## config.mk

```make
export PLATFORM = ihp-sg13g2
export DESIGN_NAME = xbar_resp_core
export DESIGN_NICKNAME = d
export VERILOG_FILES = /design/src/rtl/xbar_resp_core.sv
export SDC_FILE = /design/constraint.sdc
export NUM_CORES = 1
export LEC_CHECK = 0
export BUFFER_PORTS_ARGS = -buffer_cell sg13g2_buf_2
export CORE_AREA = 24 24 444 238
export CTS_BUF_LIST = sg13g2_buf_4
export DETAILED_ROUTE_END_ITERATION = 7
export DIE_AREA = 0 0 468 262
export PLACE_DENSITY = 0.74
export SYNTH_ARGS = -nofsm -noshare
export SYNTH_HDL_FRONTEND = slang
export SYNTH_SLANG_ARGS = --single-unit
export TNS_END_PERCENT = 20
```

## constraint.sdc

```tcl
create_clock -name clk -period 1.45 [get_ports clk]
set_input_delay 0.0725 -clock clk [delete_from_list [all_inputs] [get_ports clk]]
set_output_delay 0.0725 -clock clk [all_outputs]
set_load 0.01 [all_outputs]
```

## src/rtl/xbar_resp_core.sv

```systemverilog
// Response crossbar: four bank response ports routed to three channel ports
// by the one-hot channel id each bank echoes, with round-robin arbitration
// and a two-entry output FIFO per channel.
module xbar_resp_core #(
   parameter int DATA_W     = 64,
   parameter int OP_W       = 2,
   parameter int FIFO_DEPTH = 2
) (
   input  logic              clk,
   input  logic              rst_n,
   input  logic              u_bank_0_resp_valid,
   output logic              u_bank_0_resp_ready,
   input  logic [2:0]        u_bank_0_resp_ch_1hot_id,
   input  logic [OP_W-1:0]   u_bank_0_resp_op,
   input  logic [DATA_W-1:0] u_bank_0_resp_rdata,
   input  logic              u_bank_1_resp_valid,
   output logic              u_bank_1_resp_ready,
   input  logic [2:0]        u_bank_1_resp_ch_1hot_id,
   input  logic [OP_W-1:0]   u_bank_1_resp_op,
   input  logic [DATA_W-1:0] u_bank_1_resp_rdata,
   input  logic              u_bank_2_resp_valid,
   output logic              u_bank_2_resp_ready,
   input  logic [2:0]        u_bank_2_resp_ch_1hot_id,
   input  logic [OP_W-1:0]   u_bank_2_resp_op,
   input  logic [DATA_W-1:0] u_bank_2_resp_rdata,
   input  logic              u_bank_3_resp_valid,
   output logic              u_bank_3_resp_ready,
   input  logic [2:0]        u_bank_3_resp_ch_1hot_id,
   input  logic [OP_W-1:0]   u_bank_3_resp_op,
   input  logic [DATA_W-1:0] u_bank_3_resp_rdata,
   output logic              d_channel_0_resp_valid,
   input  logic              d_channel_0_resp_ready,
   output logic [OP_W-1:0]   d_channel_0_resp_op,
   output logic [DATA_W-1:0] d_channel_0_resp_rdata,
   output logic [1:0]        d_channel_0_resp_bank_id,
   output logic              d_channel_1_resp_valid,
   input  logic              d_channel_1_resp_ready,
   output logic [OP_W-1:0]   d_channel_1_resp_op,
   output logic [DATA_W-1:0] d_channel_1_resp_rdata,
   output logic [1:0]        d_channel_1_resp_bank_id,
   output logic              d_channel_2_resp_valid,
   input  logic              d_channel_2_resp_ready,
   output logic [OP_W-1:0]   d_channel_2_resp_op,
   output logic [DATA_W-1:0] d_channel_2_resp_rdata,
   output logic [1:0]        d_channel_2_resp_bank_id,
   output logic              resp_err
);

   typedef struct packed {
      logic [OP_W-1:0]   op;
      logic [DATA_W-1:0] rdata;
      logic [1:0]        bank;
   } ent_t;

   localparam logic [1:0] FULL = 2'(FIFO_DEPTH);

   logic [3:0] b_vld;
   logic [3:0] b_rdy;
   logic [3:0] legal;
   logic [2:0] b_id [4];
   ent_t       b_ent [4];

   logic [2:0] c_rdy;
   logic [2:0] push_ok;
   logic [2:0] gnt;
   logic [2:0] pop;
   logic [1:0] gidx [3];
   logic [1:0] cnt_d [3];
   logic       err_d;

   ent_t       mem_q [3][2];
   logic [2:0] wp_q;
   logic [2:0] rp_q;
   logic [1:0] cnt_q [3];
   logic [1:0] rr_q [3];
   logic       err_q;
   ent_t       head [3];

   assign b_vld = {u_bank_3_resp_valid, u_bank_2_resp_valid,
                   u_bank_1_resp_valid, u_bank_0_resp_valid};
   assign b_id[0] = u_bank_0_resp_ch_1hot_id;
   assign b_id[1] = u_bank_1_resp_ch_1hot_id;
   assign b_id[2] = u_bank_2_resp_ch_1hot_id;
   assign b_id[3] = u_bank_3_resp_ch_1hot_id;
   assign b_ent[0] = '{u_bank_0_resp_op, u_bank_0_resp_rdata, 2'd0};
   assign b_ent[1] = '{u_bank_1_resp_op, u_bank_1_resp_rdata, 2'd1};
   assign b_ent[2] = '{u_bank_2_resp_op, u_bank_2_resp_rdata, 2'd2};
   assign b_ent[3] = '{u_bank_3_resp_op, u_bank_3_resp_rdata, 2'd3};
   assign c_rdy = {d_channel_2_resp_ready, d_channel_1_resp_ready,
                   d_channel_0_resp_ready};

   always_comb begin
      for (int k = 0; k < 4; k++) begin
         legal[k] = (b_id[k] == 3'b001) || (b_id[k] == 3'b010) ||
                    (b_id[k] == 3'b100);
      end
   end

   // Scan from the lowest priority upward so the highest-priority
   // requester is the last one to claim the grant.
   always_comb begin
      logic [1:0] kk;
      kk = '0;
      for (int j = 0; j < 3; j++) begin
         gnt[j]     = 1'b0;
         gidx[j]    = '0;
         pop[j]     = (cnt_q[j] != 2'd0) && c_rdy[j];
         push_ok[j] = (cnt_q[j] < FULL) ||
                      ((cnt_q[j] == FULL) && c_rdy[j]);
         for (int i = 3; i >= 0; i--) begin
            kk = rr_q[j] + 2'(i);
            if (b_vld[kk] && legal[kk] && b_id[kk][j]) begin
               gnt[j]  = 1'b1;
               gidx[j] = kk;
            end
         end
         gnt[j]   = gnt[j] && push_ok[j] && rst_n;
         cnt_d[j] = cnt_q[j] + 2'(gnt[j]) - 2'(pop[j]);
      end
   end

   always_comb begin
      for (int k = 0; k < 4; k++) begin
         b_rdy[k] = b_vld[k] && !legal[k];
         for (int j = 0; j < 3; j++) begin
            if (gnt[j] && (gidx[j] == 2'(k))) b_rdy[k] = 1'b1;
         end
         b_rdy[k] = b_rdy[k] && rst_n;
      end
      err_d = err_q || (|(b_vld & ~legal));
   end

   always_ff @(posedge clk or negedge rst_n) begin
      if (!rst_n) begin
         for (int j = 0; j < 3; j++) begin
            for (int e = 0; e < 2; e++) mem_q[j][e] <= '0;
            cnt_q[j] <= '0;
            rr_q[j]  <= '0;
         end
         wp_q  <= '0;
         rp_q  <= '0;
         err_q <= 1'b0;
      end else begin
         for (int j = 0; j < 3; j++) begin
            if (gnt[j]) begin
               mem_q[j][wp_q[j]] <= b_ent[gidx[j]];
               wp_q[j]           <= ~wp_q[j];
               rr_q[j]           <= gidx[j] + 2'd1;
            end
            if (pop[j]) rp_q[j] <= ~rp_q[j];
            cnt_q[j] <= cnt_d[j];
         end
         err_q <= err_d;
      end
   end

   always_comb begin
      for (int j = 0; j < 3; j++) head[j] = mem_q[j][rp_q[j]];
   end

   assign u_bank_0_resp_ready = b_rdy[0];
   assign u_bank_1_resp_ready = b_rdy[1];
   assign u_bank_2_resp_ready = b_rdy[2];
   assign u_bank_3_resp_ready = b_rdy[3];

   assign d_channel_0_resp_valid   = cnt_q[0] != 2'd0;
   assign d_channel_0_resp_op      = head[0].op;
   assign d_channel_0_resp_rdata   = head[0].rdata;
   assign d_channel_0_resp_bank_id = head[0].bank;
   assign d_channel_1_resp_valid   = cnt_q[1] != 2'd0;
   assign d_channel_1_resp_op      = head[1].op;
   assign d_channel_1_resp_rdata   = head[1].rdata;
   assign d_channel_1_resp_bank_id = head[1].bank;
   assign d_channel_2_resp_valid   = cnt_q[2] != 2'd0;
   assign d_channel_2_resp_op      = head[2].op;
   assign d_channel_2_resp_rdata   = head[2].rdata;
   assign d_channel_2_resp_bank_id = head[2].bank;

   assign resp_err = err_q;

endmodule

```

## ihp-sg13g2_excerpts/config.mk

```make
# Some lines of ihp-sg13g2/config.mk
# The design's config.mk overrides what is set with ?=.
export DONT_USE_CELLS += \
sg13g2_lgcp_1 \
sg13g2_sighold \
sg13g2_slgcp_1 \
sg13g2_dfrbp_2
export IO_PLACER_V ?= Metal2
export IO_PLACER_H ?= Metal3
export MIN_ROUTING_LAYER    ?= Metal2
export MAX_ROUTING_LAYER    ?= Metal5
```

## ihp-sg13g2_excerpts/tech.lef

```lef
# Some lines of ihp-sg13g2/lef/sg13g2_tech.lef
LAYER Metal1
  TYPE ROUTING ;
  DIRECTION HORIZONTAL ;
  PITCH 0.42 ;
  WIDTH 0.16 ;
END Metal1
LAYER Metal2
  TYPE ROUTING ;
  DIRECTION VERTICAL ;
  PITCH 0.48 ;
  WIDTH 0.20 ;
END Metal2
LAYER Metal3
  TYPE ROUTING ;
  DIRECTION HORIZONTAL ;
  PITCH 0.42 ;
  WIDTH 0.20 ;
END Metal3
LAYER Metal4
  TYPE ROUTING ;
  DIRECTION VERTICAL ;
  PITCH 0.48 ;
  WIDTH 0.20 ;
END Metal4
LAYER Metal5
  TYPE ROUTING ;
  DIRECTION HORIZONTAL ;
  PITCH 0.42 ;
  WIDTH 0.20 ;
END Metal5
# Some lines of ihp-sg13g2/lef/sg13g2_stdcell.lef
SITE CoreSite
  CLASS CORE ;
  SIZE 0.48 BY 3.78 ;
END CoreSite
```

## ihp-sg13g2_excerpts/setRC.tcl

```tcl
# Some lines of ihp-sg13g2/setRC.tcl
# Resistance in kohm and capacitance in pF, per um of wire. Final timing uses extracted values instead.
set_layer_rc -layer Metal2 -resistance 2.53519E-03 -capacitance 1.69121E-04
set_layer_rc -layer Metal3 -resistance 1.54329E-03 -capacitance 1.82832E-04
set_layer_rc -layer Metal4 -resistance 6.31424E-04 -capacitance 1.66454E-04
set_layer_rc -layer Metal5 -resistance 6.84051E-04 -capacitance 8.57431E-05
set_wire_rc -signal -resistance 2.07259E-03 -capacitance 1.73072E-04
set_wire_rc -clock -resistance 2.48603E-03 -capacitance 1.44812E-04
```

## ihp-sg13g2_excerpts/cells.lib

```liberty
/* Parts of the Liberty data used for synthesis and timing (excerpt, values as in the source).
   Cells: for some kinds of gate, the type with the most instances after synthesis (run 1). Some
   cells of the worst setup path after synthesis (run 1) are included. Some of that path's arcs have
   their delay table, in full. Of an arc's conditions, only those that set its delay on the path are
   kept. Further tables are examples, with their first few index points only. Everything else is
   left out. */
/* ihp-sg13g2/lib/sg13g2_stdcell_typ_1p20V_25C.lib */
library (sg13g2_stdcell_typ_1p20V_25C) {
  delay_model : table_lookup;
  capacitive_load_unit (1,pf);
  leakage_power_unit : "1pW";
  time_unit : "1ns";
  voltage_unit : "1V";
  nom_temperature : 25;
  nom_voltage : 1.2;
  operating_conditions (sg13g2_stdcell_typ_1p20V_25C) {
    process : 1;
    temperature : 25;
    voltage : 1.2;
  }
  power_lut_template (POWER_7x7ds1) {
    variable_1 : input_transition_time;
    variable_2 : total_output_net_capacitance;
  }
  lu_table_template (TIMING_DELAY_7x7ds1) {
    variable_1 : input_net_transition;
    variable_2 : total_output_net_capacitance;
  }
  power_lut_template (passive_POWER_7x1ds1) {
    variable_1 : input_transition_time;
  }
  cell (sg13g2_a221oi_1) {
    area : 14.5152;
    pin (Y) {
      direction : "output";
      function : "!((A1*A2)+(B1*B2)+C1)";
      timing () {
        related_pin : "B2";
        timing_sense : negative_unate;
        timing_type : combinational;
        when : "(A1 * !A2 * B1 * !C1)";
        cell_rise (TIMING_DELAY_7x7ds1) {
          index_1 ("0.0186, 0.0966, 0.174, 0.3294, 0.6408, 1.263, 2.5074");
          index_2 ("0.001, 0.0234, 0.039, 0.0648, 0.108, 0.18, 0.3");
          values ( \
            "0.107336, 0.3069, 0.444153, 0.670791, 1.05023, 1.68157, 2.73412", \
            "0.136267, 0.33759, 0.475176, 0.70241, 1.08132, 1.71433, 2.76564", \
            "0.157489, 0.364341, 0.502094, 0.729024, 1.10886, 1.74051, 2.79396", \
            "0.190059, 0.415989, 0.55627, 0.784059, 1.16386, 1.79589, 2.8489", \
            "0.23475, 0.5061, 0.657984, 0.894278, 1.27707, 1.90975, 2.9628", \
            "0.292029, 0.639331, 0.81966, 1.08393, 1.48967, 2.13348, 3.18669", \
            "0.375875, 0.83052, 1.06028, 1.38107, 1.84952, 2.54799, 3.6347" \
          );
        }
      }
    }
    pin (A1) {
      direction : "input";
      capacitance : 0.00296655;
    }
    pin (A2) {
      direction : "input";
      capacitance : 0.00300247;
    }
    pin (B1) {
      direction : "input";
      capacitance : 0.00292453;
    }
    pin (B2) {
      direction : "input";
      capacitance : 0.00302059;
    }
    pin (C1) {
      direction : "input";
      capacitance : 0.0028559;
    }
  }
  cell (sg13g2_buf_8) {
    area : 23.5872;
    cell_leakage_power : 692.69;
    pin (X) {
      direction : "output";
      function : "A";
    }
    pin (A) {
      direction : "input";
      capacitance : 0.00856578;
    }
  }
  cell (sg13g2_dfrbpq_1) {
    area : 48.9888;
    cell_leakage_power : 510.516;
    pin (Q) {
      direction : "output";
      function : "IQ";
    }
    pin (CLK) {
      direction : "input";
      capacitance : 0.00276968;
      internal_power () {
        rise_power (passive_POWER_7x1ds1) {
          index_1 ("0.0186, 0.0966, 0.174");
          values ( \
            "0.0110468, 0.0106605, 0.0106869" \
          );
        }
      }
    }
    pin (D) {
      direction : "input";
      capacitance : 0.00141962;
    }
    pin (RESET_B) {
      direction : "input";
      capacitance : 0.00508666;
    }
    ff (IQ,IQN) {
      clear : "RESET_B'";
      clocked_on : "CLK";
      next_state : "D";
    }
  }
  cell (sg13g2_mux2_1) {
    area : 18.144;
    cell_leakage_power : 246.339;
    pin (X) {
      direction : "output";
      function : "(!S*A0)+(S*A1)";
      internal_power () {
        related_pin : "S";
        rise_power (POWER_7x7ds1) {
          index_1 ("0.0186, 0.0966");
          index_2 ("0.001, 0.0234, 0.039");
          values ( \
            "0.00907677, 0.00945737, 0.00948487", \
            "0.00898543, 0.00934673, 0.00940513" \
          );
        }
      }
    }
    pin (A0) {
      direction : "input";
      capacitance : 0.00278055;
    }
    pin (A1) {
      direction : "input";
      capacitance : 0.00288461;
    }
    pin (S) {
      direction : "input";
      capacitance : 0.00505031;
    }
  }
  cell (sg13g2_mux4_1) {
    area : 38.1024;
    pin (X) {
      direction : "output";
      function : "(A0*(!S0*!S1))+(A1*(S0*!S1))+(A2*(!S0*S1))+(A3*(S0*S1))";
      timing () {
        related_pin : "S0";
        timing_sense : negative_unate;
        timing_type : combinational;
        when : "(A2 * !A3 * S1)";
        cell_fall (TIMING_DELAY_7x7ds1) {
          index_1 ("0.0186, 0.0966, 0.174, 0.3294, 0.6408, 1.263, 2.5074");
          index_2 ("0.001, 0.0234, 0.039, 0.0648, 0.108, 0.18, 0.3");
          values ( \
            "0.194835, 0.275779, 0.316005, 0.376246, 0.473544, 0.633285, 0.898353", \
            "0.234428, 0.315231, 0.355565, 0.416041, 0.513167, 0.672991, 0.938279", \
            "0.259685, 0.3404, 0.380296, 0.440952, 0.538142, 0.697789, 0.963171", \
            "0.296848, 0.377372, 0.417106, 0.477745, 0.574825, 0.734406, 0.999884", \
            "0.352369, 0.433161, 0.472763, 0.533236, 0.630368, 0.789764, 1.05485", \
            "0.432988, 0.514317, 0.554269, 0.61458, 0.711835, 0.871289, 1.13639", \
            "0.545097, 0.628162, 0.66899, 0.729649, 0.827378, 0.987331, 1.25271" \
          );
        }
      }
    }
    pin (A0) {
      direction : "input";
      capacitance : 0.0027824;
    }
    pin (A1) {
      direction : "input";
      capacitance : 0.00275974;
    }
    pin (A2) {
      direction : "input";
      capacitance : 0.00278105;
    }
    pin (A3) {
      direction : "input";
      capacitance : 0.00284281;
    }
    pin (S0) {
      direction : "input";
      capacitance : 0.00824878;
    }
    pin (S1) {
      direction : "input";
      capacitance : 0.00501805;
    }
  }
  cell (sg13g2_nand2_1) {
    area : 7.2576;
    cell_leakage_power : 81.2456;
    pin (Y) {
      direction : "output";
      function : "!(A*B)";
    }
    pin (A) {
      direction : "input";
      capacitance : 0.00288593;
    }
    pin (B) {
      direction : "input";
      capacitance : 0.00297812;
    }
  }
  cell (sg13g2_nand3b_1) {
    area : 12.7008;
    pin (Y) {
      direction : "output";
      function : "!(!A_N*B*C)";
      timing () {
        related_pin : "B";
        timing_sense : negative_unate;
        timing_type : combinational;
        cell_fall (TIMING_DELAY_7x7ds1) {
          index_1 ("0.0186, 0.0966, 0.174, 0.3294, 0.6408, 1.263, 2.5074");
          index_2 ("0.001, 0.0234, 0.039, 0.0648, 0.108, 0.18, 0.3");
          values ( \
            "0.0562315, 0.19242, 0.285745, 0.439816, 0.697499, 1.12695, 1.84265", \
            "0.0810279, 0.225939, 0.319727, 0.47418, 0.73225, 1.16213, 1.87851", \
            "0.0980159, 0.25704, 0.352557, 0.507577, 0.765987, 1.19567, 1.91296", \
            "0.121287, 0.31072, 0.413477, 0.572987, 0.832639, 1.26295, 1.97972", \
            "0.153734, 0.397579, 0.516569, 0.692803, 0.964421, 1.39853, 2.11516", \
            "0.200712, 0.527741, 0.677613, 0.888549, 1.195, 1.65775, 2.38904", \
            "0.271947, 0.712413, 0.913553, 1.18291, 1.56147, 2.09513, 2.89043" \
          );
        }
      }
    }
    pin (A_N) {
      direction : "input";
      capacitance : 0.00222256;
    }
    pin (B) {
      direction : "input";
      capacitance : 0.00297309;
    }
    pin (C) {
      direction : "input";
      capacitance : 0.00298984;
    }
  }
  cell (sg13g2_o21ai_1) {
    area : 9.072;
    cell_leakage_power : 126.64;
    pin (Y) {
      direction : "output";
      function : "!((A1+A2)*B1)";
    }
    pin (A1) {
      direction : "input";
      capacitance : 0.00337155;
    }
    pin (A2) {
      direction : "input";
      capacitance : 0.0033406;
    }
    pin (B1) {
      direction : "input";
      capacitance : 0.00320963;
    }
  }
}
```

== Word level (Yosys, flattened, before mapping) ==
Cells that the tools add are included.
Cells by class
  reductions and logical operators: 82
  equal/unequal tests: 24
  magnitude comparators: 39
  $add $sub $neg: 18
  bitwise logic cells: 29
  muxes and demuxes: 147
Operators with widths (number)
  $mux 68: 18
  $bmux 68 s2: 3
  $bwmux 136: 3
  $demux 68 s1: 3
  $bmux 3 s2: 12
  $logic_and 1x1->1: 59
  $mux 1: 56
  $bmux 1 s2: 24
  $ge 3x3->1 const B: 15
  $not 2->3: 15
  $mux 2: 20
  $lt 2x3->1 const B: 12
  $mux 3: 8
  $eq 2x2->1 const B: 9
  $add 2x1->2 const B: 6
  $add 2x2->2 const B: 6
  $eq 3x1->1 const B: 4
  $eq 3x2->1 const B: 4
  $eq 3x3->1 const B: 4
  $ge 2x2->1 const B: 6
  $logic_or 1x1->1: 12
  $not 1->2: 6
  $add 2x1->2: 3
  $eq 2x1->1 const B: 3
  other kinds (10): 28
Word-level totals
  word-level logic and storage cells: 370
  bits in registers: 427
  output and inout bits: 212
  input port bits: 285

== Longest topological paths before layout ==
Gate-level depths: netlist (run 1).
  depth in word-level cells: 18
  gate-level depth with buffers: 13
  gate-level depth less buffers: 7

== Least setup slack after synthesis (run 1) ==
No wires, ideal clock.
  kind: in2reg
  from: in u_bank_3_resp_ch_1hot_id[1]
  to: reg mem_q[330] in the netlist's numbering
  library setup time: 122 ps
  path buffers: 4
  path slack: 112 ps
  required time: 1328 ps
  arrival time: 1216 ps
  stages: 11
  cell sequence: buf_8 -> nor2b_2 -> nand3b_1 -> buf_4 -> a221oi_1 -> nor2_2 -> nor2_2 -> buf_8 -> buf_16 -> mux4_1 -> mux2_1
Between the ends
  cells in the longest elaborated chain, start to end: 16
  elaborated cells on any way between the ends: 36
  classes of those cells: 3 x eq/ne; 20 x mux; 1 x bitwise; 12 x reduce/logical
RTL lines
  from (decl): RTL line 28  | input logic [2:0] u_bank_3_resp_ch_1hot_id,
  $eq 3x1->1 or $eq 3x2->1 (tied branches): RTL line 94  | legal[k] = (b_id[k] == 3'b001) || (b_id[k] == 3'b010) ||
  $logic_or 1x1->1: RTL line 94
  $logic_or 1x1->1 (*): RTL line 94
  $bmux 1 s2: RTL line 112  | if (b_vld[kk] && legal[kk] && b_id[kk][j]) begin
  $mux 1 (not written as such): RTL line 112
  $logic_and 1x1->1 (2 in series): RTL line 112
  $mux 2 (4 in series): RTL line 112
  $not 2->3 (not written as such): RTL line 146  | mem_q[j][wp_q[j]] <= b_ent[gidx[j]];
  $bmux 68 s2: RTL line 146
  $mux 68 (not written as such) (2 in series): RTL line 146
  $bwmux 136: RTL line 146
  to (signal, indexed assignment): RTL line 146
  to (decl): RTL line 71  | ent_t mem_q [3][2];
Mark *: on every way between the ends. The rest lies on a longest branch, timed or not. The select of a mux whose other input is x is not followed.
A chain may end at the register's enable or synchronous reset.

== Worst setup path in the final report (run 1) ==
  from: reg rr_q[3] in the netlist's numbering
  to: out u_bank_1_resp_ready
Between the ends
  cells in the longest elaborated chain, start to end: 16
  elaborated cells on any way between the ends: 58
  classes of those cells: 3 x add/sub; 1 x eq/ne; 38 x mux; 4 x bitwise; 12 x reduce/logical
RTL lines
  from (decl): RTL line 75  | logic [1:0] rr_q [3];
  from (signal, indexed assignment): RTL line 148  | rr_q[j] <= gidx[j] + 2'd1;
  $add 2x2->2: RTL line 111  | kk = rr_q[j] + 2'(i);
  $not 2->3 (not written as such): RTL line 112
  $bmux 3 s2: RTL line 112
  $mux 2 (not written as such) (2 in series): RTL line 112
  $logic_and 1x1->1: RTL line 112
  $mux 1 (4 in series): RTL line 112
  $logic_and 1x1->1 (2 in series): RTL line 117  | gnt[j] = gnt[j] && push_ok[j] && rst_n;
  $logic_and 1x1->1 (*): RTL line 126  | if (gnt[j] && (gidx[j] == 2'(k))) b_rdy[k] = 1'b1;
  $mux 1 (*) (2 in series): RTL line 126
  $logic_and 1x1->1 (*): RTL line 128  | b_rdy[k] = b_rdy[k] && rst_n;
  to (decl): RTL line 17  | output logic u_bank_1_resp_ready,
Marks and branches as above.

== The excerpt's cells in the synthesized netlist (run 1) ==
Cells by type
  mux2_1: number 606, area 10995.3 sq um
  dfrbpq_1: number 427, area 20918.2 sq um
  mux4_1: number 198, area 7544.3 sq um
  buf_8: number 52, area 1226.5 sq um
  o21ai_1: number 25, area 226.8 sq um
  nand2_1: number 23, area 166.9 sq um
  nand3b_1: number 5, area 63.5 sq um
  a221oi_1: number 4, area 58.1 sq um
  types not in the excerpt (28): number 240, area 2656.1 sq um
  all cells: number 1580, area 43855.7 sq um

== Cell delays on the worst setup path before layout (run 1) ==
No wires, ideal clock.
Launch
  kind: in2reg
  input arrival: 0.0725 ns
Arc by arc
  buf_8: pins A -> X, transitions fall -> fall, input transition 0.0000 ns, fanout 4, output load 0.0174 pF, cell delay 0.0599 ns, arrival at the output 0.1324 ns
  nor2b_2: pins A -> Y, transitions fall -> rise, input transition 0.0215 ns, fanout 2, output load 0.0062 pF, cell delay 0.0470 ns, arrival at the output 0.1794 ns
  nand3b_1: pins B -> Y, transitions rise -> fall, input transition 0.0443 ns, fanout 1, output load 0.0036 pF, cell delay 0.0802 ns, arrival at the output 0.2596 ns
  buf_4: pins A -> X, transitions fall -> fall, input transition 0.0594 ns, fanout 5, output load 0.0140 pF, cell delay 0.0911 ns, arrival at the output 0.3508 ns
  a221oi_1: pins B2 -> Y, transitions fall -> rise, input transition 0.0272 ns, fanout 2, output load 0.0092 pF, cell delay 0.1839 ns, arrival at the output 0.5346 ns
  nor2_2: pins A -> Y, transitions rise -> fall, input transition 0.1833 ns, fanout 2, output load 0.0083 pF, cell delay 0.0831 ns, arrival at the output 0.6177 ns
  nor2_2: pins B -> Y, transitions fall -> rise, input transition 0.0542 ns, fanout 1, output load 0.0087 pF, cell delay 0.0660 ns, arrival at the output 0.6837 ns
  buf_8: pins A -> X, transitions rise -> rise, input transition 0.0595 ns, fanout 10, output load 0.1036 pF, cell delay 0.1162 ns, arrival at the output 0.7998 ns
  buf_16: pins A -> X, transitions rise -> rise, input transition 0.0651 ns, fanout 10, output load 0.0555 pF, cell delay 0.0893 ns, arrival at the output 0.8892 ns
  mux4_1: pins S0 -> X, transitions rise -> fall, input transition 0.0297 ns, fanout 2, output load 0.0056 pF, cell delay 0.2170 ns, arrival at the output 1.1062 ns
  mux2_1: pins A0 -> X, transitions fall -> fall, input transition 0.0464 ns, fanout 1, output load 0.0014 pF, cell delay 0.1099 ns, arrival at the output 1.2160 ns
At the end point
  arrival time: 1.2160 ns
  required time: 1.3282 ns
  path slack: 0.1122 ns

==> reports/results.ini, run 1 <==
[route]
drt_iter0_drc=1341
routed_wl_mm=119
dr.pass1.iters=5
drcViolationCount=0
avgViaCountPerCell=6.75
routedWlPerCell_um=43.7
vias=18441
postRouteAntennaNets=0

[power]
p_seq_share_pct=53.0
pwr-share-comb_pct=35.5
p_sw_w=0.0122
power.internal_w=0.0362
p_total_w=0.0483
clkPwrFrac_pct=11.5
power.leakage_nw=2420
power-per-cell-area_mw_per_mm2=827
switching_share_pct=25.2
ir_drop_v=0.0121

[logic_synthesis]
yosysTopAreaCell=dfrbpq_1
yosysWarningCount=1
seq_area_frac_synth_pct=47.7
ys_seq_elements=427
yosysTopAreaCellShare_pct=47.7
ys.flop_type=dfrbpq_1
syn_inst=1580
yosysUniqueCellTypes=36
syn_area_mm2=0.0439
syn_nets=1865
synth_area_per_cell_um2=27.8
synth_area_leaders=dfrbpq_1 (48%), mux2_1 (25%), mux4_1 (17%)

[cells_and_area]
nets=2968
diodes=0
layout-drive-gt1-share_pct=32.1
post-route-util_pct=66.9
stdcell_count=2733
syn2layout_area_growth_pct=33.2

[worst_setup_path]
crit_path_start_kind=register
worst-setup-path-type=reg2out
r2r_slack_ps=-200
crit_arrival_ps=1690
required_ps=1380
r2r-end=mem_q[27]
r2r_start=rr_q[0]
cp-end-kind=output pin
crit_path_max_fanout=3
r2r_cells=14

[grt]
grt_max_degree=17
antenna_found_initial=0
grt_pass1_vias=19251
grt-ovfl-total=0
grt_pass1_wl_mm=167
global_route.usage.total_pct=12.0

[placed_design]
gp_congestion=0.547
port_buffers=496
dpl_worst_slack_ps=-214
dp_hpwl_mm=90.4
numPlacedInstances=2289

[timing]
fmax_ghz=0.567
grt_setup_unrepaired=yes
fin_crit_ps=1760
finalSetupViolCount=170
maxSlewHeadroom_pct=89.6
hold_viol_final=0
slew_violations=0
finalCritPeriodShare_pct=122
tightest_slew_ps=261
skew_ps=28.9
drv_fanout=1
fin_ws_ps=-313
whs_ps=48.7

[clock_tree]
cts_root_buffer=buf_4
cts_sinks=427
cts_buffer_depth=3
cts_htree_levels=4
clk_latency_ps=480
cts_buffers=84
path_clk_slew_ps=50
tritoncts=done

[floorplan]
coreArea_mm2=0.0873
start_util_pct=50.2
dieArea_mm2=0.123
rows=55
die_w_um=468
nWellTaps=0
io_pins=497
die_height_um=262

[status]
status=finished, violations left
violations=fanout limit, setup timing

[worst_hold_path]
hold_class=in2reg
whs_endpoint=mem_q[96]
hp-start=u_bank_2_resp_rdata[26]
whs_path_depth=3

[run]
drv_cap=0

## power groups by stage
stage | sequential [W] | clock [W] | combinational, W
after global placement | 0.0256 | 0 | 0.0161
after detailed placement | 0.0257 | 0 | 0.0163
after CTS | 0.0255 | 0.00556 | 0.0169
after floorplan | 0.0249 | 0 | 0.00956
final | 0.0256 | 0.00557 | 0.0172
after global routing | 0.0260 | 0.00608 | 0.0183
## repair_timing
action,in CTS,in global routing
hold endpoints to repair,342,8
setup buffers,34,12
hold buffers,262,6
setup endpoints to repair,251,469
gates resized for setup,83,76
pin swaps,20,20
## cell families after synthesis
family,share of synthesized area (%)
and+or+nand+nor,2.15
DFF,47.7
xor gates and xnor gates,0.496
buffers and inverters,5.99
AOI/OAI and AO/OA,1.39
muxes,42.3
## area by class of cell
class,instances,area (um^2)
Sequential cell,427,20900
Multi-Input combinational cell,979,20400
Timing Repair Buffer,1176,15300
Clock buffer,97,1410
Inverter,15,99.8
Clock inverter,39,236
Fill cell,3601,28900
## how the worst max path moves through the flow
stage / from / to / slack [ps] / cells after the start
after floorplan: u_bank_3_resp_ch_1hot_id[1] / mem_q[330] / 110 / 11
after global placement: u_bank_0_resp_ch_1hot_id[0] / mem_q[257] / -170 / 9
after detailed placement: u_bank_0_resp_ch_1hot_id[0] / mem_q[257] / -210 / 9
after CTS: rr_q[3] / u_bank_3_resp_ready / -280 / 9
after global routing: rr_q[3] / u_bank_1_resp_ready / -450 / 10
final: rr_q[3] / u_bank_1_resp_ready / -310 / 10
## stage by stage
stage	cell area, um^2	setup TNS (ps)
floorplan	43900	0
global placement	50900	-30840
detailed placement	50900	-39250
CTS	57500	-22740
global route	58400	-40100
finish	58400	-12570
## registers in the layout (all words and copies together), names as in the netlist
name / flops
cnt_q: 6
mem_q: 408
resp_err: 1
rp_q: 3
rr_q: 6
wp_q: 3
## layout by cell type (no fill, tap or decap), types with 5 or more instances in the layout
cell type	n
a21o_1	5
a21oi_1	13
a21oi_2	8
and2_1	9
buf_1	182
buf_16	35
buf_2	542
buf_4	139
buf_8	107
dfrbpq_1	421
dfrbpq_2	6
dlygate4sd3_1	268
inv_1	39
inv_2	11
mux2_1	606
mux4_1	198
nand2_1	21
nand3_1	6
nand3b_1	5
nor2_1	14
nor2_2	5
nor2b_1	8
nor2b_2	7
o21ai_1	25
xnor2_1	10
xor2_1	5
## Yosys cell counts, drive strengths merged, types with 6 or more instances
cell / instances
nor2: 19
buf: 159
nor2b: 15
o21ai: 25
and2: 11
dfrbpq: 427
xnor2: 10
nand3: 6
mux4: 198
a21o: 6
inv: 15
a21oi: 21
nand2: 23
mux2: 606
## metal layers
metal	vias to the layer above	global-route usage, %	wire length (um)
Metal1	8824	-	-
Metal2	8920	31.3	66700
Metal3	691	17.2	46200
Metal4	6	1.04	6510
Metal5	-	0	76
## worst max-delay path: stages (launching register included)
cell,delay [ps]
dfrbpq_2,220
inv_2,60
buf_8,80
or3_1,90
and4_2,210
buf_8,90
buf_8,60
and2_2,120
a22oi_1,90
a21oi_2,100
buf_2,100
Note: power is estimated with default switching activity, not from simulation.
==> run 2, diff against run 1 <==
--- a/config.mk
+++ b/config.mk
@@ -5,12 +5,13 @@
 export SDC_FILE = /design/constraint.sdc
 export NUM_CORES = 1
 export LEC_CHECK = 0
+export ABC_AREA = 1
 export BUFFER_PORTS_ARGS = -buffer_cell sg13g2_buf_2
-export CORE_AREA = 24 24 444 238
+export CORE_AREA = 24 24 493 262
 export CTS_BUF_LIST = sg13g2_buf_4
 export DETAILED_ROUTE_END_ITERATION = 7
-export DIE_AREA = 0 0 468 262
-export PLACE_DENSITY = 0.74
+export DIE_AREA = 0 0 517 286
+export PLACE_DENSITY = 0.72
 export SYNTH_ARGS = -nofsm -noshare
 export SYNTH_HDL_FRONTEND = slang
 export SYNTH_SLANG_ARGS = --single-unit
==> reports/results.ini, run 2 <==
[route]
routedWlPerCell_um=32.2
dr.pass1.iters=5
wl_metal4_mm=16.8
avgViaCountPerCell=6.13
route.layer.metal2.wl_mm=85.2
postRouteAntennaNets=0
dr_wl_metal3_mm=70.0
routed_wl_mm=172
drt_iter0_drc=2852
drcViolationCount=0
vias=32816

[timing]
whs_ps=81.9
tightest_slew_ps=336
fmax_ghz=0.490
drv_fanout=1
slew_violations=0
finalCritPeriodShare_pct=141
fin_crit_ps=2040
grt_setup_unrepaired=yes
maxSlewHeadroom_pct=86.6
hold_viol_final=0
fin_ws_ps=-590
skew_ps=30.5
finalSetupViolCount=490

[worst_setup_path]
r2r_start=rr_q[4]
crit_slowest_cell=dfrbpq_2
cpMostUsedCell=nand2_2
cp_cell_sequence=xor2_1 > nand3_1 > buf_2 > nand2_2 > nand2_2 > nand3_1 > nand2_2 > nor2_2 > buf_8 > buf_8 > nand2_2 > nand2_2 > nor2_2 > a21oi_2 > buf_2
crit_path_max_fanout=4
worst-setup-path-type=reg2out
r2r_slack_ps=-380
r2r-end=mem_q[314]
path_buf_inv=4
crit_end=u_bank_1_resp_ready
r2r_cells=17
crit_arrival_ps=1970
crit_family=simple AND/OR/NAND/NOR gates
worstSetupPathDepth=15
critPathMaxStageDelay_ps=230
cp-startpoint=rr_q[0]
cp-end-kind=output pin
crit_path_start_kind=register
required_ps=1380

[clock_tree]
clk_latency_ps=500
cts_sinks=427
tritoncts=done
cts_root_buffer=buf_4
cts_htree_levels=4
cts_buffer_depth=3
path_clk_slew_ps=50
cts_buffers=89

[grt]
grt_pass1_wl_mm=248
antenna_found_initial=0
grt_pass1_vias=31862
grt_max_degree=17
global_route.usage.total_pct=14.5
grt-ovfl-total=0

[floorplan]
die_w_um=517
coreArea_mm2=0.110
io_pins=497
rows=62
die_height_um=286
dieArea_mm2=0.148
nWellTaps=0
start_util_pct=49.8

[logic_synthesis]
yosysTopAreaCell=dfrbpq_1
syn_area_mm2=0.0547
yosysTopAreaCellShare_pct=38.2
synth_common_cells=nand2_1 (1118), dfrbpq_1 (427), nand2_2 (319)
synth_area_leaders=dfrbpq_1 (38%), nand2_1 (15%), nor3_2 (7.0%)
yosysUniqueCellTypes=31
yosysWarningCount=1
ys_seq_elements=427
syn_inst=3986
ys.flop_type=dfrbpq_1
synth_area_per_cell_um2=13.7
synth_most_common_cell=nand2_1
seq_area_frac_synth_pct=38.2
syn_nets=4271

[cells_and_area]
stdcell_area_mm2=0.0727
multi_input_comb_area_mm2=0.0294
mostFrequentLayoutCells=nand2_1 (1012), buf_2 (595), nand2_2 (425)
regArea_mm2=0.0209
largest_register_ffs=408
syn2layout_area_growth_pct=33.0
largest_register=mem_q
nets=5599
reg.largest.list=mem_q x408, cnt_q x6, rr_q x6
n_fill_cell=5281
post-route-util_pct=66.2
layout-drive-gt1-share_pct=37.3
diodes=0
layout_commonest_cell=nand2_1

[worst_hold_path]
hold_class=in2async

[status]
violations=fanout limit, setup timing
status=finished, violations left

[run]
drv_cap=0

[placed_design]
placed_area_mm2=0.0641
dp_hpwl_mm=134
port_buffers=496
gp_congestion=0.556

==> run 2: changes by cell type in the layout (fill, tap and decap cells not counted), moves of 94 or more <==
cell / before / now
inv_1: 39 / 245
o21ai_1: 25 / 218
nor2b_2: 7 / 101
nand2_2: 2 / 425
mux4_1: 198 / 0
nor2_2: 5 / 127
nor3_2: 2 / 298
nand3_1: 6 / 283
a21oi_1: 13 / 145
mux2_1: 606 / 6
nand2_1: 21 / 1012
nor2b_1: 8 / 168
buf_1: 182 / 342
nor3_1: 2 / 107
==> run 2: timing repair <==
item,in CTS,in global routing
setup endpoints to repair,605,611
hold endpoints to repair,406,0
pin swaps,30,56
resized for setup,144,181
hold buffers,270,0
setup buffers,39,63
==> run 2: layout make-up <==
type                            instances  share of cell area [%]
Multi-Input combinational cell       3040                    40.4
Inverter                              237                    1.86
Sequential cell                       427                    28.8
Timing Repair Buffer                 1519                    26.7
Clock inverter                         35                   0.292
Clock buffer                           97                    1.94
==> run 2: cells by family after synthesis <==
logic type	count (synthesis)	share of synthesized area [%]
AOI/OAI and AO/OA	370	6.15
xor gates and xnor gates	12	0.318
buffers and inverters	519	9.72
DFF	427	38.2
muxes	6	0.199
and+or+nand+nor	2652	45.4
==> run 2: how the worst min path moves through the flow <==
| stage | from | to | depth (start not counted) |
|---|---|---|---|
| 6_report | rst_n | mem_q[386] | 3 |
| 3_3_place_gp | d_channel_1_resp_ready | rp_q[1] | 3 |
| 4_1_cts | rst_n | mem_q[159] | 3 |
| 5_1_grt | rst_n | mem_q[159] | 3 |
| 3_5_place_dp | d_channel_1_resp_ready | rp_q[1] | 3 |
| 2_1_floorplan | rst_n | cnt_q[0] | 0 |
==> run 2: layer usage <==
metal | share of wire, % | vias up | track usage [%]
Metal2 | 49 | 15186 | 36.0
Metal3 | 41 | 1816 | 21.8
Metal1 | - | 15773 | -
Metal5 | 0.29 | - | 0.0411
Metal4 | 9.8 | 41 | 1.91
==> run 2: worst min-delay path, cell delays in order <==
cell   delay (ps)
buf_2         130
buf_8         140
buf_1         100
==> run 2: metrics by stage <==
stage	setup TNS, ps	cells	setup slack (ps)
4_1_cts	-88260	5325	-604
2_1_floorplan	-1250	3986	-18.4
6_report	-122350	5355	-590
5_1_grt	-189220	5355	-790
3_3_place_gp	-76140	4895	-271
3_5_place_dp	-96870	4895	-325
Power of run 2 is left out: the tool's default activity adds up to more than one toggle a clock period on the data nets, which glitch-free logic cannot reach.
==> run 3, diff against run 2 <==
--- a/config.mk
+++ b/config.mk
@@ -9,9 +9,10 @@
 export BUFFER_PORTS_ARGS = -buffer_cell sg13g2_buf_2
 export CORE_AREA = 24 24 493 262
 export CTS_BUF_LIST = sg13g2_buf_4
+export CTS_CLUSTER_SIZE = 5
 export DETAILED_ROUTE_END_ITERATION = 7
 export DIE_AREA = 0 0 517 286
-export PLACE_DENSITY = 0.72
+export PLACE_DENSITY = 0.8
 export SYNTH_ARGS = -nofsm -noshare
 export SYNTH_HDL_FRONTEND = slang
 export SYNTH_SLANG_ARGS = --single-unit
==> constraint.sdc (replaced) <==
create_clock -name clk -period 2 [get_ports clk]
set_input_delay 0.1 -clock clk [delete_from_list [all_inputs] [get_ports clk]]
set_output_delay 0.1 -clock clk [all_outputs]
set_load 0.01 [all_outputs]
==> reports/results.ini, run 3 (synthesized netlist as in run 2, its figures left out) <==
[worst_hold_path]
hold_class=in2async

[grt]
grt_max_degree=17
grt_pass1_vias=31580
grt-ovfl-total=0
global_route.usage.total_pct=14.2
antenna_found_initial=0
grt_pass1_wl_mm=244

[floorplan]
start_util_pct=49.8
coreArea_mm2=0.110
io_pins=497
rows=62
die_height_um=286
nWellTaps=0
die_w_um=517
dieArea_mm2=0.148

[clock_tree]
tritoncts=done
cts_buffers=104
cts_htree_levels=4
cts_sinks=427
cts_buffer_depth=3
path_clk_slew_ps=40
clk_latency_ps=490
cts_root_buffer=buf_4

[worst_setup_path]
crit_family=simple AND/OR/NAND/NOR gates
cpMostUsedCell=buf_2
crit_arrival_ps=2010
path_buf_inv=6
crit_path_max_fanout=8
worst-setup-path-type=reg2out
crit_path_start_kind=register
cp-end-kind=output pin
critPathMaxStageDelay_ps=240
required_ps=1900
cp_cell_sequence=buf_2 > nand2_1 > nand2_2 > nand2_1 > inv_2 > nor2_1 > inv_1 > nand3_1 > nand2_2 > buf_2 > buf_8 > nand3_1 > a21oi_2 > buf_2
crit_slowest_cell=dfrbpq_2

[status]
status=finished, violations left
violations=fanout limit, setup timing

[cells_and_area]
mostFrequentLayoutCells=nand2_1 (1096), buf_2 (578), buf_1 (448)
stdcell_count=5222
largest_register_ffs=408
syn2layout_area_growth_pct=23.3
reg.largest.list=mem_q x408, cnt_q x6, rr_q x6
layout_commonest_cell=nand2_1
layout-drive-gt1-share_pct=31.1
largest_register=mem_q
nets=5489

[placed_design]
numPlacedInstances=4732
dpl_worst_slack_ps=23.1
dp_hpwl_mm=129
port_buffers=496
gp_congestion=0.544

[route]
drt_iter0_drc=3403
routedWlPerCell_um=32.4
postRouteAntennaNets=0
dr.pass1.iters=5
routed_wl_mm=169
drcViolationCount=0
vias=33208
avgViaCountPerCell=6.36

[run]
drv_cap=0

[timing]
finalSetupViolCount=9
grt_setup_unrepaired=yes
fin_crit_ps=2110
tightest_slew_ps=328
slew_violations=0
maxSlewHeadroom_pct=86.9
drv_fanout=2
finalCritPeriodShare_pct=105
hold_viol_final=0
whs_ps=56.3
fmax_ghz=0.474
skew_ps=21.3
setup-tns-final_ps=-387
fin_ws_ps=-109

==> run 3: timing repair <==
action,CTS,global route
gates resized for setup,41,125
hold buffers,289,0
pin swaps,17,39
hold endpoints to repair,404,0
setup endpoints to repair,4,319
setup buffers,42,47
==> run 3: metrics by stage <==
| step | utilization, % | cell area (um^2) |
|---|---|---|
| after floorplan | - | 54700 |
| after global placement | 54.4 | 59700 |
| after detailed placement | 54.4 | 59700 |
| after CTS | 60.6 | 66600 |
| after global routing | 61.3 | 67400 |
| final | 61.4 | 67400 |
==> run 3: path summary, 6_finish.rpt <==
check	start	to	slack, ps	depth (start not counted)
max reg2reg	rr_q[2]	mem_q[202]	-60	15
max	rr_q[4]	u_bank_0_resp_ready	-110	14
max in group asynchronous	rst_n	mem_q[331]	890	5
min	rst_n	mem_q[154]	60	2
min in group clk	d_channel_0_resp_ready	rp_q[0]	210	4
min reg2reg	mem_q[16]	mem_q[16]	290	2
==> run 3: cell type report <==
class	count	area, um^2
fill	5613	42500
multi-input combinational	3040	28700
sequential	427	20900
timing repair buffer	1394	14700
clock buffer	113	1640
inverter	237	1360
clock inverter	6	38.1
antenna	5	27.2
==> run 3: routing by layer <==
metal | up-vias | global-route usage (%) | part of all wire (%) | routed length (um)
Metal3 | 2438 | 19.8 | 38 | 64200
Metal4 | 86 | 3.34 | 14 | 23300
Metal5 | - | 0 | 0.26 | 445
Metal2 | 15184 | 35.8 | 48 | 81100
Metal1 | 15500 | - | - | -
Power of run 3 is left out for the same reason.
